--- config.mk ---
export PLATFORM = ihp-sg13g2
export DESIGN_NAME = two_of_five_tx
export DESIGN_NICKNAME = d
export VERILOG_FILES = /design/src/rtl/tof_pkg.sv /design/src/rtl/tof_digit_encoder.sv /design/src/rtl/two_of_five_tx.sv
export SDC_FILE = /design/constraint.sdc
export NUM_CORES = 1
export LEC_CHECK = 0
export ABC_CLOCK_PERIOD_IN_PS = 800
export CAP_MARGIN = 10
export CORE_AREA = 18 18 81 84
export CTS_BUF_LIST = sg13g2_buf_16
export DETAILED_ROUTE_END_ITERATION = 12
export DIE_AREA = 0 0 99 102
export DONT_BUFFER_PORTS = 1
export GPL_ROUTABILITY_DRIVEN = 0
export GPL_TIMING_DRIVEN = 0
export PLACE_DENSITY = 0.62
export SYNTH_ARGS = -nofsm -noshare
export SYNTH_HDL_FRONTEND = slang
export SYNTH_SLANG_ARGS = --single-unit
--- constraint.sdc ---
create_clock -name clk -period 0.8 [get_ports clk]
set_clock_uncertainty 0.15 [all_clocks]
set_input_delay 0.16 -clock clk [delete_from_list [all_inputs] [get_ports clk]]
set_output_delay 0.16 -clock clk [all_outputs]
set_load 0.01 [all_outputs]
--- src/rtl/tof_pkg.sv ---
// Shared types and the 2-out-of-5 code table (weights 7-4-2-1-0, bits a..e).
package tof_pkg;

  localparam int CODE_W  = 5;
  localparam int DIGIT_W = 4;

  typedef enum logic [1:0] {
    IDLE  = 2'd0,
    SHIFT = 2'd1,
    GAP   = 2'd2,
    CHECK = 2'd3
  } state_e;

  typedef logic [CODE_W-1:0]  code_t;
  typedef logic [DIGIT_W-1:0] digit_t;

  // Codeword {a,b,c,d,e}; zero returned for anything that is not a BCD digit.
  function automatic code_t tof_encode(input digit_t d);
    code_t c;
    case (d)
      4'd0:    c = 5'b11000;
      4'd1:    c = 5'b00011;
      4'd2:    c = 5'b00101;
      4'd3:    c = 5'b00110;
      4'd4:    c = 5'b01001;
      4'd5:    c = 5'b01010;
      4'd6:    c = 5'b01100;
      4'd7:    c = 5'b10001;
      4'd8:    c = 5'b10010;
      4'd9:    c = 5'b10100;
      default: c = 5'b00000;
    endcase
    return c;
  endfunction

endpackage

--- src/rtl/tof_digit_encoder.sv ---
// Combinational BCD -> 2-of-5 lookup with an out-of-range flag.
module tof_digit_encoder
  import tof_pkg::*;
(
  input  logic [DIGIT_W-1:0] digit,
  output logic [CODE_W-1:0]  code,
  output logic               invalid
);

  assign code    = tof_encode(digit);
  assign invalid = (digit > 4'd9);

endmodule

--- src/rtl/two_of_five_tx.sv ---
// 2-of-5 serial transmitter: accepts BCD digits on valid/ready, sends each
// codeword MSB (bit a) first, BIT_CYCLES clocks per bit, then GAP_CYCLES idle.
// Optional feature macro TOF_CHECK_DIGIT_EN: appends a mod-10 check digit
// frame after any digit accepted with in_last=1.
module two_of_five_tx
  import tof_pkg::*;
#(
  parameter int BIT_CYCLES = 4,
  parameter int GAP_CYCLES = 2
) (
  input  logic               clk,
  input  logic               rst,
  input  logic [DIGIT_W-1:0] in_digit,
  input  logic               in_valid,
  input  logic               in_last,
  output logic               in_ready,
  output logic               tx_bit,
  output logic               tx_frame,
  output logic [CODE_W-1:0]  code,
  output logic               err
);

  localparam int CYC_W = (BIT_CYCLES > 1) ? $clog2(BIT_CYCLES) : 1;
  localparam int GAP_W = (GAP_CYCLES > 1) ? $clog2(GAP_CYCLES) : 1;
  localparam int BIT_W = $clog2(CODE_W);

  localparam logic [CYC_W-1:0] CYC_LAST = CYC_W'(BIT_CYCLES - 1);
  localparam logic [GAP_W-1:0] GAP_LAST = GAP_W'((GAP_CYCLES > 0) ? GAP_CYCLES - 1 : 0);
  localparam logic [BIT_W-1:0] BIT_LAST = BIT_W'(CODE_W - 1);

  state_e             state_q, state_d;
  code_t              code_q, code_d;
  logic [BIT_W-1:0]   bit_q, bit_d;
  logic [CYC_W-1:0]   cyc_q, cyc_d;
  logic [GAP_W-1:0]   gap_q, gap_d;
  logic               err_q, err_d;

  digit_t             enc_in;
  code_t              enc_code;
  logic               enc_invalid;
  code_t              cur_code;
  state_e             after_data;
  logic               accept, sending, in_gap, frame_end, gap_end;

  assign accept    = (state_q == IDLE) && in_valid;
  assign frame_end = (cyc_q == CYC_LAST) && (bit_q == BIT_LAST);
  assign gap_end   = (gap_q == GAP_LAST);

`ifdef TOF_CHECK_DIGIT_EN
  digit_t           sum_q, sum_d;
  logic             pend_q, pend_d;
  logic             ck_gap_q, ck_gap_d;
  digit_t           chk_digit;
  logic [DIGIT_W:0] sum_ext;

  assign chk_digit  = (sum_q == 4'd0) ? 4'd0 : 4'd10 - sum_q;
  assign sum_ext    = {1'b0, sum_q} + {1'b0, in_digit};
  assign sending    = (state_q == SHIFT) || ((state_q == CHECK) && !ck_gap_q);
  assign in_gap     = (state_q == GAP) || ((state_q == CHECK) && ck_gap_q);
  assign after_data = pend_q ? CHECK : IDLE;
  // The check digit shares the single encoder; in CHECK its code comes straight from it.
  assign enc_in     = (state_q == CHECK) ? chk_digit : in_digit;
  assign cur_code   = (state_q == CHECK) ? enc_code : code_q;
`else
  logic unused_in_last;

  assign unused_in_last = in_last;
  assign sending    = (state_q == SHIFT);
  assign in_gap     = (state_q == GAP);
  assign after_data = IDLE;
  assign enc_in     = in_digit;
  assign cur_code   = code_q;
`endif

  tof_digit_encoder u_enc (
    .digit   (enc_in),
    .code    (enc_code),
    .invalid (enc_invalid)
  );

  // State, counters and holding registers; reset aborts any frame in progress.
  always_ff @(posedge clk or posedge rst) begin
    if (rst) begin
      state_q <= IDLE;
      code_q  <= '0;
      bit_q   <= '0;
      cyc_q   <= '0;
      gap_q   <= '0;
      err_q   <= 1'b0;
    end else begin
      // NOTE: non-blocking assignments so every flop samples pre-edge values.
      state_q <= state_d;
      code_q  <= code_d;
      bit_q   <= bit_d;
      cyc_q   <= cyc_d;
      gap_q   <= gap_d;
      err_q   <= err_d;
    end
  end

  // Next-state decode.
  always_comb begin
    // NOTE: default first so no path leaves state_d unassigned (no latch).
    state_d = state_q;
    case (state_q)
      IDLE: begin
        if (in_valid) begin
          if (!enc_invalid) state_d = SHIFT;
`ifdef TOF_CHECK_DIGIT_EN
          else if (in_last) state_d = CHECK;
`endif
        end
      end
      SHIFT: if (frame_end) state_d = (GAP_CYCLES > 0) ? GAP : after_data;
      GAP:   if (gap_end) state_d = after_data;
`ifdef TOF_CHECK_DIGIT_EN
      CHECK: if (ck_gap_q ? gap_end : (frame_end && (GAP_CYCLES == 0))) state_d = IDLE;
`endif
      default: state_d = IDLE;
    endcase
  end

  // Bit/cycle/gap counters, codeword capture and the error pulse.
  always_comb begin
    code_d = code_q;
    bit_d  = '0;
    cyc_d  = '0;
    gap_d  = '0;
    err_d  = accept && enc_invalid;
    if (accept && !enc_invalid) code_d = enc_code;
    if (sending) begin
      if (cyc_q == CYC_LAST) begin
        bit_d = (bit_q == BIT_LAST) ? '0 : bit_q + 1'b1;
      end else begin
        bit_d = bit_q;
        cyc_d = cyc_q + 1'b1;
      end
    end
    if (in_gap && !gap_end) gap_d = gap_q + 1'b1;
  end

`ifdef TOF_CHECK_DIGIT_EN
  // Message checksum, pending-check flag and CHECK sub-phase.
  always_ff @(posedge clk or posedge rst) begin
    if (rst) begin
      sum_q    <= '0;
      pend_q   <= 1'b0;
      ck_gap_q <= 1'b0;
    end else begin
      sum_q    <= sum_d;
      pend_q   <= pend_d;
      ck_gap_q <= ck_gap_d;
    end
  end

  // Accumulate valid digits mod 10; clear everything once the check frame is done.
  always_comb begin
    sum_d    = sum_q;
    pend_d   = pend_q;
    ck_gap_d = ck_gap_q;
    if (accept) begin
      if (!enc_invalid) sum_d = (sum_ext >= 5'd10) ? DIGIT_W'(sum_ext - 5'd10) : sum_ext[DIGIT_W-1:0];
      // An invalid closing digit jumps straight to CHECK, so nothing is left pending.
      pend_d = in_last && !enc_invalid;
    end
    if (state_q == CHECK) begin
      pend_d = 1'b0;
      if (!ck_gap_q && frame_end && (GAP_CYCLES > 0)) ck_gap_d = 1'b1;
      if (state_d == IDLE) begin
        ck_gap_d = 1'b0;
        sum_d    = '0;
      end
    end
  end
`endif

  // Outputs: serial line and code are forced to 0 outside a frame.
  always_comb begin
    in_ready = (state_q == IDLE);
    tx_frame = sending;
    code     = sending ? cur_code : '0;
    tx_bit   = sending ? cur_code[BIT_LAST - bit_q] : 1'b0;
    err      = err_q;
  end

endmodule

==> impl_metrics.tcl, run 1 <==
set metrics [dict create \
    run_status "complete, but fails checks" \
    failed_checks "hold timing, setup timing" \
    final_min_period_over_clock_period 1.300 \
    clockRootBuffer "sg13g2_buf_16" \
    r2r_slack_ns -0.21 \
    die_w_microns 99 \
    vdd_drop_max_v 0.01873 \
    design.core.area_sq_um 4010 \
    ctsLongestPathBuffers 2 \
    timing.rr.end "code_q[1]" \
    drc 0 \
    setup_repair_after_global_routing_missed_its_margin "yes" \
    cap_violations 0 \
    fmaxAchievable_ghz 0.9614 \
    placedCellCount 104 \
    initial_core_util 0.3814 \
    power.leakage_nw 143.8 \
    worstHoldPathType "in2reg" \
    number_of_antenna_violations_at_the_first_check_in_global_routing 0 \
    numClockSinks 14 \
    dieArea_sq_um 10100 \
    syn_area_sq_um 1530 \
    routed-via-count 743 \
    startpoint_type "flop" \
    highest_net_fanout_along_the_worst_path 6 \
    mean_syn_cell_area_sq_um 15.30 \
    grt-ovfl-total 0 \
    worstRegToRegCells 4 \
    synth.ff_latch_count 14 \
    num_tap_cells 0 \
    timing.hold.worst.start "in_valid" \
    layout.cells.non_filler 120 \
    timing.final.ws_setup_ns -0.2402 \
    cts_buffers 3 \
    placement.io_buffers 0 \
    synth_sequential_area_ratio 0.4484 \
    clock_latency_late_sink_ns 0.12 \
    drtIter0Drc 28 \
    hold_path_depth 2 \
    maximum_number_of_pins_on_one_net_before_global_route_repair 9 \
    clk_transition_reported_paths_ns 0.02 \
    final_hpwl_from_detailed_placement_microns 2009 \
    vias_per_cell 6.192 \
    synth.lib_cells_used.distinct 22 \
    sequential_cell_area_in_the_final_layout_sq_um 696.7 \
    total_power_w 0.003057 \
    drt-pass1-iter-count 4 \
    drt-wirelength-per-cell_microns 23.03 \
    finalSetupViolCount 19 \
    timing.final.hold_violations 1 \
    worst_r2r_start "state_q[0]" \
    cts-htree-levels 1 \
    synth_fp_nets 108 \
    path_class "reg2out" \
    drive_gt1_frac 0.3167 \
    worst_ep_required_time_ns 0.49 \
    pins_over_their_fanout_limit 0 \
    fp.dieH_microns 102 \
    timing.critical_path.slowest_stage_cell "sg13g2_dfrbpq_2" \
    critPathArrivalTime_ns 0.73 \
    postRouteAntennaNets 0 \
    critical_path.cell_chain "buf_1 -> nand2_2 -> buf_8 -> inv_8 -> o21ai_1 -> nor2_2" \
    worst_hold_path_endpoint "err" \
    maxSlewHeadroom 0.9128 \
    fillerInstances 240 \
    first_pass_grt_wire_length_microns 4082 \
    worst_setup_path_end_kind "output port" \
    fin_worst_hold_slack_ns -0.01341 \
    clock_tree_from_tritoncts "done" \
    antenna_cells_inserted 0 \
    yosysWarningCount 1 \
    period_minus_slack_ns 1.040 \
    wirelength_microns 2764 \
    multi_input_comb_area_sq_um 769.3 \
    nNetsFinal 130 \
    critPathMaxStageDelay_ns 0.19 \
    rows 17 \
    area.growth.synth_to_final_pct 25.27 \
    power.density_cell_area_nw_per_um2 1595 \
    final_max_slew_viol_count 0 \
    grt_pass1_vias 702 \
    pin_count 17 \
    grtUsageTotal 0.03640 \
    postLayoutCoreUtil 0.4778 \
    netlist_instances 100 \
    worstMarginPinSlew_ns 0.2186 \
]
cell type report:
cell class,instances,share of cell area
Multi-Input combinational cell,73,0.4015
Clock buffer,3,0.07102
Timing Repair Buffer,18,0.09754
Inverter,9,0.03409
Buffer,3,0.03220
Sequential cell,14,0.3636
worst max-delay path by stage:
| stage | startpoint | endpoint | slack (ns) | cells after the start |
|---|---|---|---|---|
| finish | state_q[0] | tx_bit | -0.24 | 6 |
| global route | state_q[0] | tx_bit | -0.28 | 6 |
| CTS | bit_q[0] | tx_bit | -0.25 | 4 |
| detailed placement | bit_q[0] | tx_bit | -0.30 | 5 |
| global placement | state_q[0] | code_q[1] | -0.21 | 4 |
| floorplan | state_q[0] | code_q[1] | -0.11 | 5 |
Yosys cell counts:
library cell / n / area share
sg13g2_a21o_1: 3 / 0.025
sg13g2_a21oi_1: 9 / 0.053
sg13g2_a22oi_1: 2 / 0.014
sg13g2_and2_1: 4 / 0.024
sg13g2_buf_4: 1 / 0.0095
sg13g2_buf_8: 3 / 0.046
sg13g2_dfrbpq_1: 14 / 0.45
sg13g2_inv_1: 9 / 0.032
sg13g2_mux2_1: 2 / 0.024
sg13g2_nand2_1: 12 / 0.057
sg13g2_nand2_2: 1 / 0.0071
sg13g2_nand2b_1: 2 / 0.012
sg13g2_nand3_1: 3 / 0.018
sg13g2_nand3b_1: 2 / 0.017
sg13g2_nor2_1: 11 / 0.052
sg13g2_nor2_2: 1 / 0.0071
sg13g2_nor2b_1: 2 / 0.012
sg13g2_nor3_1: 2 / 0.012
sg13g2_nor4_2: 2 / 0.028
sg13g2_o21ai_1: 11 / 0.065
sg13g2_or3_1: 1 / 0.0083
sg13g2_xnor2_1: 3 / 0.028
cells in the final DEF, fill, tap and decap left out:
cell and n:
sg13g2_inv_1 6, sg13g2_nand3b_1 2, sg13g2_buf_2 1, sg13g2_nor2_2 6, sg13g2_inv_2 2, sg13g2_nand2_1 10, sg13g2_nand2_2 3, sg13g2_nand3_1 3
sg13g2_inv_8 1, sg13g2_and2_2 4, sg13g2_xnor2_1 3, sg13g2_buf_4 1, sg13g2_buf_16 4, sg13g2_nor2b_2 1, sg13g2_a22oi_1 2, sg13g2_a21oi_2 3
sg13g2_a21oi_1 6, sg13g2_nand2b_1 2, sg13g2_nor4_2 2, sg13g2_dfrbpq_1 8, sg13g2_dfrbpq_2 6, sg13g2_nor2_1 6, sg13g2_o21ai_1 11, sg13g2_buf_1 15
sg13g2_a21o_1 3, sg13g2_nor3_2 1, sg13g2_nor3_1 1, sg13g2_nor2b_1 1, sg13g2_or3_1 1, sg13g2_mux2_1 2, sg13g2_buf_8 3
worst max-delay path, delay by kind of cell, from the launching register on:
family,cells,cell delay (ns)
flops,1,0.19
simple gates,2,0.16
buf+inv,3,0.21
compound gates,1,0.06
kinds of logic (layout without fill, tap and decap cells):
family                    after synthesis  in the layout  share of synthesized area
AOI/OAI and AO/OA                      25             25                     0.1577
xor gates and xnor gates                3              3                    0.02847
buffers and inverters                  13             33                    0.08779
DFF                                    14             14                     0.4484
muxes                                   2              2                    0.02373
and+or+nand+nor                        43             43                     0.2539
per-stage QoR:
step           worst slack (ns)  setup TNS [ns]  instance area [sq um]
2_1_floorplan           -0.1140         -0.4827                   1560
3_3_place_gp            -0.2093          -1.739                   1560
3_5_place_dp            -0.2991          -2.727                   1589
4_1_cts                 -0.2469          -2.200                   1814
5_1_grt                 -0.2833          -3.719                   1916
6_report                -0.2402          -2.820                   1916
what timing repair did:
item                                   in CTS  in global routing
setup endpoints to repair                  20                 19
endpoints found under the hold margin       1                  1
resized for setup                          17                 11
pin swaps                                   6                 11
setup buffers                               7                  8
sequential cells by signal, summed over array words and instances (netlist names):
signal,count
err,1
state_q,2
bit_q,3
cyc_q,2
code_q,5
gap_end,1
layer usage:
layer | global-route usage | up-vias | routed length (microns)
Metal5 | 0 | - | 0
Metal2 | 0.09168 | 336 | 1485
Metal4 | 0.001410 | 0 | 87
Metal3 | 0.05611 | 20 | 1191
Metal1 | - | 387 | -
where the power goes:
group | internal [W] | total (W) | switching (W)
registers | 0.00128 | 0.00143 | 0.000151
logic | 0.000450 | 0.000892 | 0.000442
clock network | 0.000546 | 0.000732 | 0.000186
total | 0.00228 | 0.00306 | 0.000779
Note: power is estimated with default switching activity, not from simulation.
==> run 2, diff against run 1 <==
--- a/config.mk
+++ b/config.mk
@@ -5,7 +5,7 @@
 export SDC_FILE = /design/constraint.sdc
 export NUM_CORES = 1
 export LEC_CHECK = 0
-export ABC_CLOCK_PERIOD_IN_PS = 800
+export ABC_CLOCK_PERIOD_IN_PS = 1100
 export CAP_MARGIN = 10
 export CORE_AREA = 18 18 81 84
 export CTS_BUF_LIST = sg13g2_buf_16
@@ -14,7 +14,8 @@
 export DONT_BUFFER_PORTS = 1
 export GPL_ROUTABILITY_DRIVEN = 0
 export GPL_TIMING_DRIVEN = 0
-export PLACE_DENSITY = 0.62
+export PLACE_DENSITY = 0.6
+export REMOVE_ABC_BUFFERS = 1
 export SYNTH_ARGS = -nofsm -noshare
 export SYNTH_HDL_FRONTEND = slang
 export SYNTH_SLANG_ARGS = --single-unit
==> constraint.sdc (replaced) <==
create_clock -name clk -period 1.1 [get_ports clk]
set_clock_uncertainty 0.15 [all_clocks]
set_input_delay 0.22 -clock clk [delete_from_list [all_inputs] [get_ports clk]]
set_output_delay 0.22 -clock clk [all_outputs]
set_load 0.01 [all_outputs]
==> run 2 against run 1 <==
The flow now finishes without violations. Utilization down 5.2 points. Final cell count decreased by 9.2%. Setup slack better by 0.26 ns. Non-clock buffer count down 11. Sequential cell count unchanged. Critical endpoint unchanged. Highest routed layer unchanged.
==> impl_metrics.tcl, run 2 (synthesized netlist as in run 1, its figures left out) <==
set metrics [dict create \
    final_min_period_over_clock_period 0.9865 \
    gr-max-usage-layer "Metal2" \
    sequential_cell_area_in_the_final_layout_sq_um 687.7 \
    fin_worst_hold_slack_ns 0.05542 \
    clk_transition_reported_paths_ns 0.02 \
    worst_r2r_start "bit_q[0]" \
    design.core.area_sq_um 4010 \
    number_of_antenna_violations_at_the_first_check_in_global_routing 0 \
    r2r_slack_ns 0.04 \
    grt_use_metal2 0.1011 \
    placement.io_buffers 0 \
    vdd_drop_max_v 0.008603 \
    worst_setup_path_end_kind "output port" \
    pins_over_their_fanout_limit 0 \
    multi_input_comb_area_sq_um 713.1 \
    final_area_sq_um 1706 \
    finalSetupViolCount 0 \
    timing.critical_path.slowest_stage_cell "sg13g2_dfrbpq_2" \
    timing.rr.end "bit_q[2]" \
    timing.final.hold_violations 0 \
    critPathMaxStageDelay_ns 0.19 \
    final_hpwl_from_detailed_placement_microns 1970 \
    maximum_number_of_pins_on_one_net_before_global_route_repair 9 \
    timing.hold.worst.start "in_valid" \
    num_tap_cells 0 \
    final_cell_mix "sg13g2_dfrbpq_1, sg13g2_nand2_1, sg13g2_o21ai_1, sg13g2_nor2_1, sg13g2_a21oi_1" \
    numClockSinks 14 \
    die_w_microns 99 \
    startpoint_type "flop" \
    rows 17 \
    power.density_cell_area_nw_per_um2 1211 \
    metal3_usage 0.05351 \
    mostFrequentLayoutCell "sg13g2_dfrbpq_1" \
    pin_count 17 \
    cts_buffers 3 \
    regMostFlops "code_q" \
    post-place-ws_ns -0.09587 \
    grt-ovfl-total 0 \
    grt_pass1_vias 661 \
    critical_path.cell_chain "buf_8 -> mux2_1 -> a22oi_1 -> nor2_2" \
    antenna_cells_inserted 0 \
    path_class "reg2out" \
    largest_reg_flops 5 \
    fp.dieH_microns 102 \
    fillerInstances 243 \
    routed-via-count 672 \
    reg.largest.list "code_q: 5 flops, bit_q: 3 flops" \
    worstRegToRegCells 7 \
    critPathArrivalTime_ns 0.72 \
    detailed_place.area_sq_um 1473 \
    fmaxAchievable_ghz 0.9215 \
    grtUsageTotal 0.03755 \
    area.growth.synth_to_final_pct 11.51 \
    ctsHoldBuffers 0 \
    period_minus_slack_ns 1.085 \
    dieArea_sq_um 10100 \
    highest_net_fanout_along_the_worst_path 6 \
    first_pass_grt_wire_length_microns 4096 \
    vias_per_cell 6.165 \
    drt-wirelength-per-cell_microns 23.31 \
    worstHoldPathType "in2reg" \
    cts-htree-levels 1 \
    timing.final.ws_setup_ns 0.01486 \
    worst_hold_path_endpoint "err" \
    nNetsFinal 119 \
    setup_repair_after_global_routing_missed_its_margin "yes" \
    hold_path_depth 2 \
    cap_violations 0 \
    maxSlewHeadroom 0.9139 \
    drc 0 \
    worstMarginPinSlew_ns 0.2158 \
    placedCellCount 100 \
    postRouteAntennaNets 0 \
    wirelength_microns 2541 \
    ctsLongestPathBuffers 2 \
    drive_gt1_frac 0.1284 \
    clock_latency_late_sink_ns 0.12 \
    initial_core_util 0.3814 \
    drt-pass1-iter-count 4 \
    run_status "complete, no violations" \
    layout.cells.non_filler 109 \
    drtIter0Drc 81 \
    clockRootBuffer "sg13g2_buf_16" \
    final_max_slew_viol_count 0 \
    clock_tree_from_tritoncts "done" \
    worst_ep_required_time_ns 0.73 \
    metal4_usage 0.0004701 \
    power.leakage_nw 154.1 \
]
==> run 2: area by class of cell <==
class | instances | area share
multi-input combinational | 73 | 0.4181
sequential | 14 | 0.4032
clock buffer | 3 | 0.07979
timing repair buffer | 10 | 0.06596
inverter | 9 | 0.03298
==> run 2: metal layers <==
metal,wire [microns],up-vias,share of wire
Metal1,-,363,-
Metal2,1428,291,0.56
Metal5,0,-,0
Metal4,71,0,0.028
Metal3,1041,18,0.41
==> run 2: repair_timing <==
action                                  4_1_cts  5_1_grt
resized for setup                            11        0
setup buffers                                 1        5
pin swaps                                     3        2
endpoints found under the setup margin        7        1
==> run 2: how the worst max path moves through the flow <==
stage	start	end	slack, ns
after detailed placement	state_q[1]	tx_bit	-0.1
after global placement	state_q[0]	code_q[1]	-0.04
after CTS	bit_q[0]	tx_bit	-0.0007
after floorplan	state_q[0]	code_q[1]	0.1
after global routing	bit_q[0]	tx_bit	-0.03
final	bit_q[0]	tx_bit	0.01
==> run 2: per-stage QoR <==
step / util / total power [W] / TNS, ns
final: 0.4253 / 0.002065 / 0
after global routing: 0.4253 / 0.002187 / -0.04279
after CTS: 0.4163 / 0.002059 / -0.0007498
after detailed placement: 0.3674 / 0.001452 / -0.2946
after global placement: 0.3602 / 0.001430 / -0.06106
after floorplan: - / 0.001335 / 0
==> run 2: power by group <==
part           total (W)  internal (W)  switching [W]
registers        0.00101      0.000919      0.0000890
logic           0.000527      0.000251       0.000276
clock network   0.000530      0.000397       0.000133
==> run 2: critical path: cells and delay by family (launching register included) <==
kind / cells / cell delay [ns]
multiplexers: 1 / 0.15
AND/OR/NAND/NOR: 1 / 0.08
buffers and inverters: 1 / 0.08
AO/OA/AOI/OAI: 1 / 0.10
flip-flops: 1 / 0.19
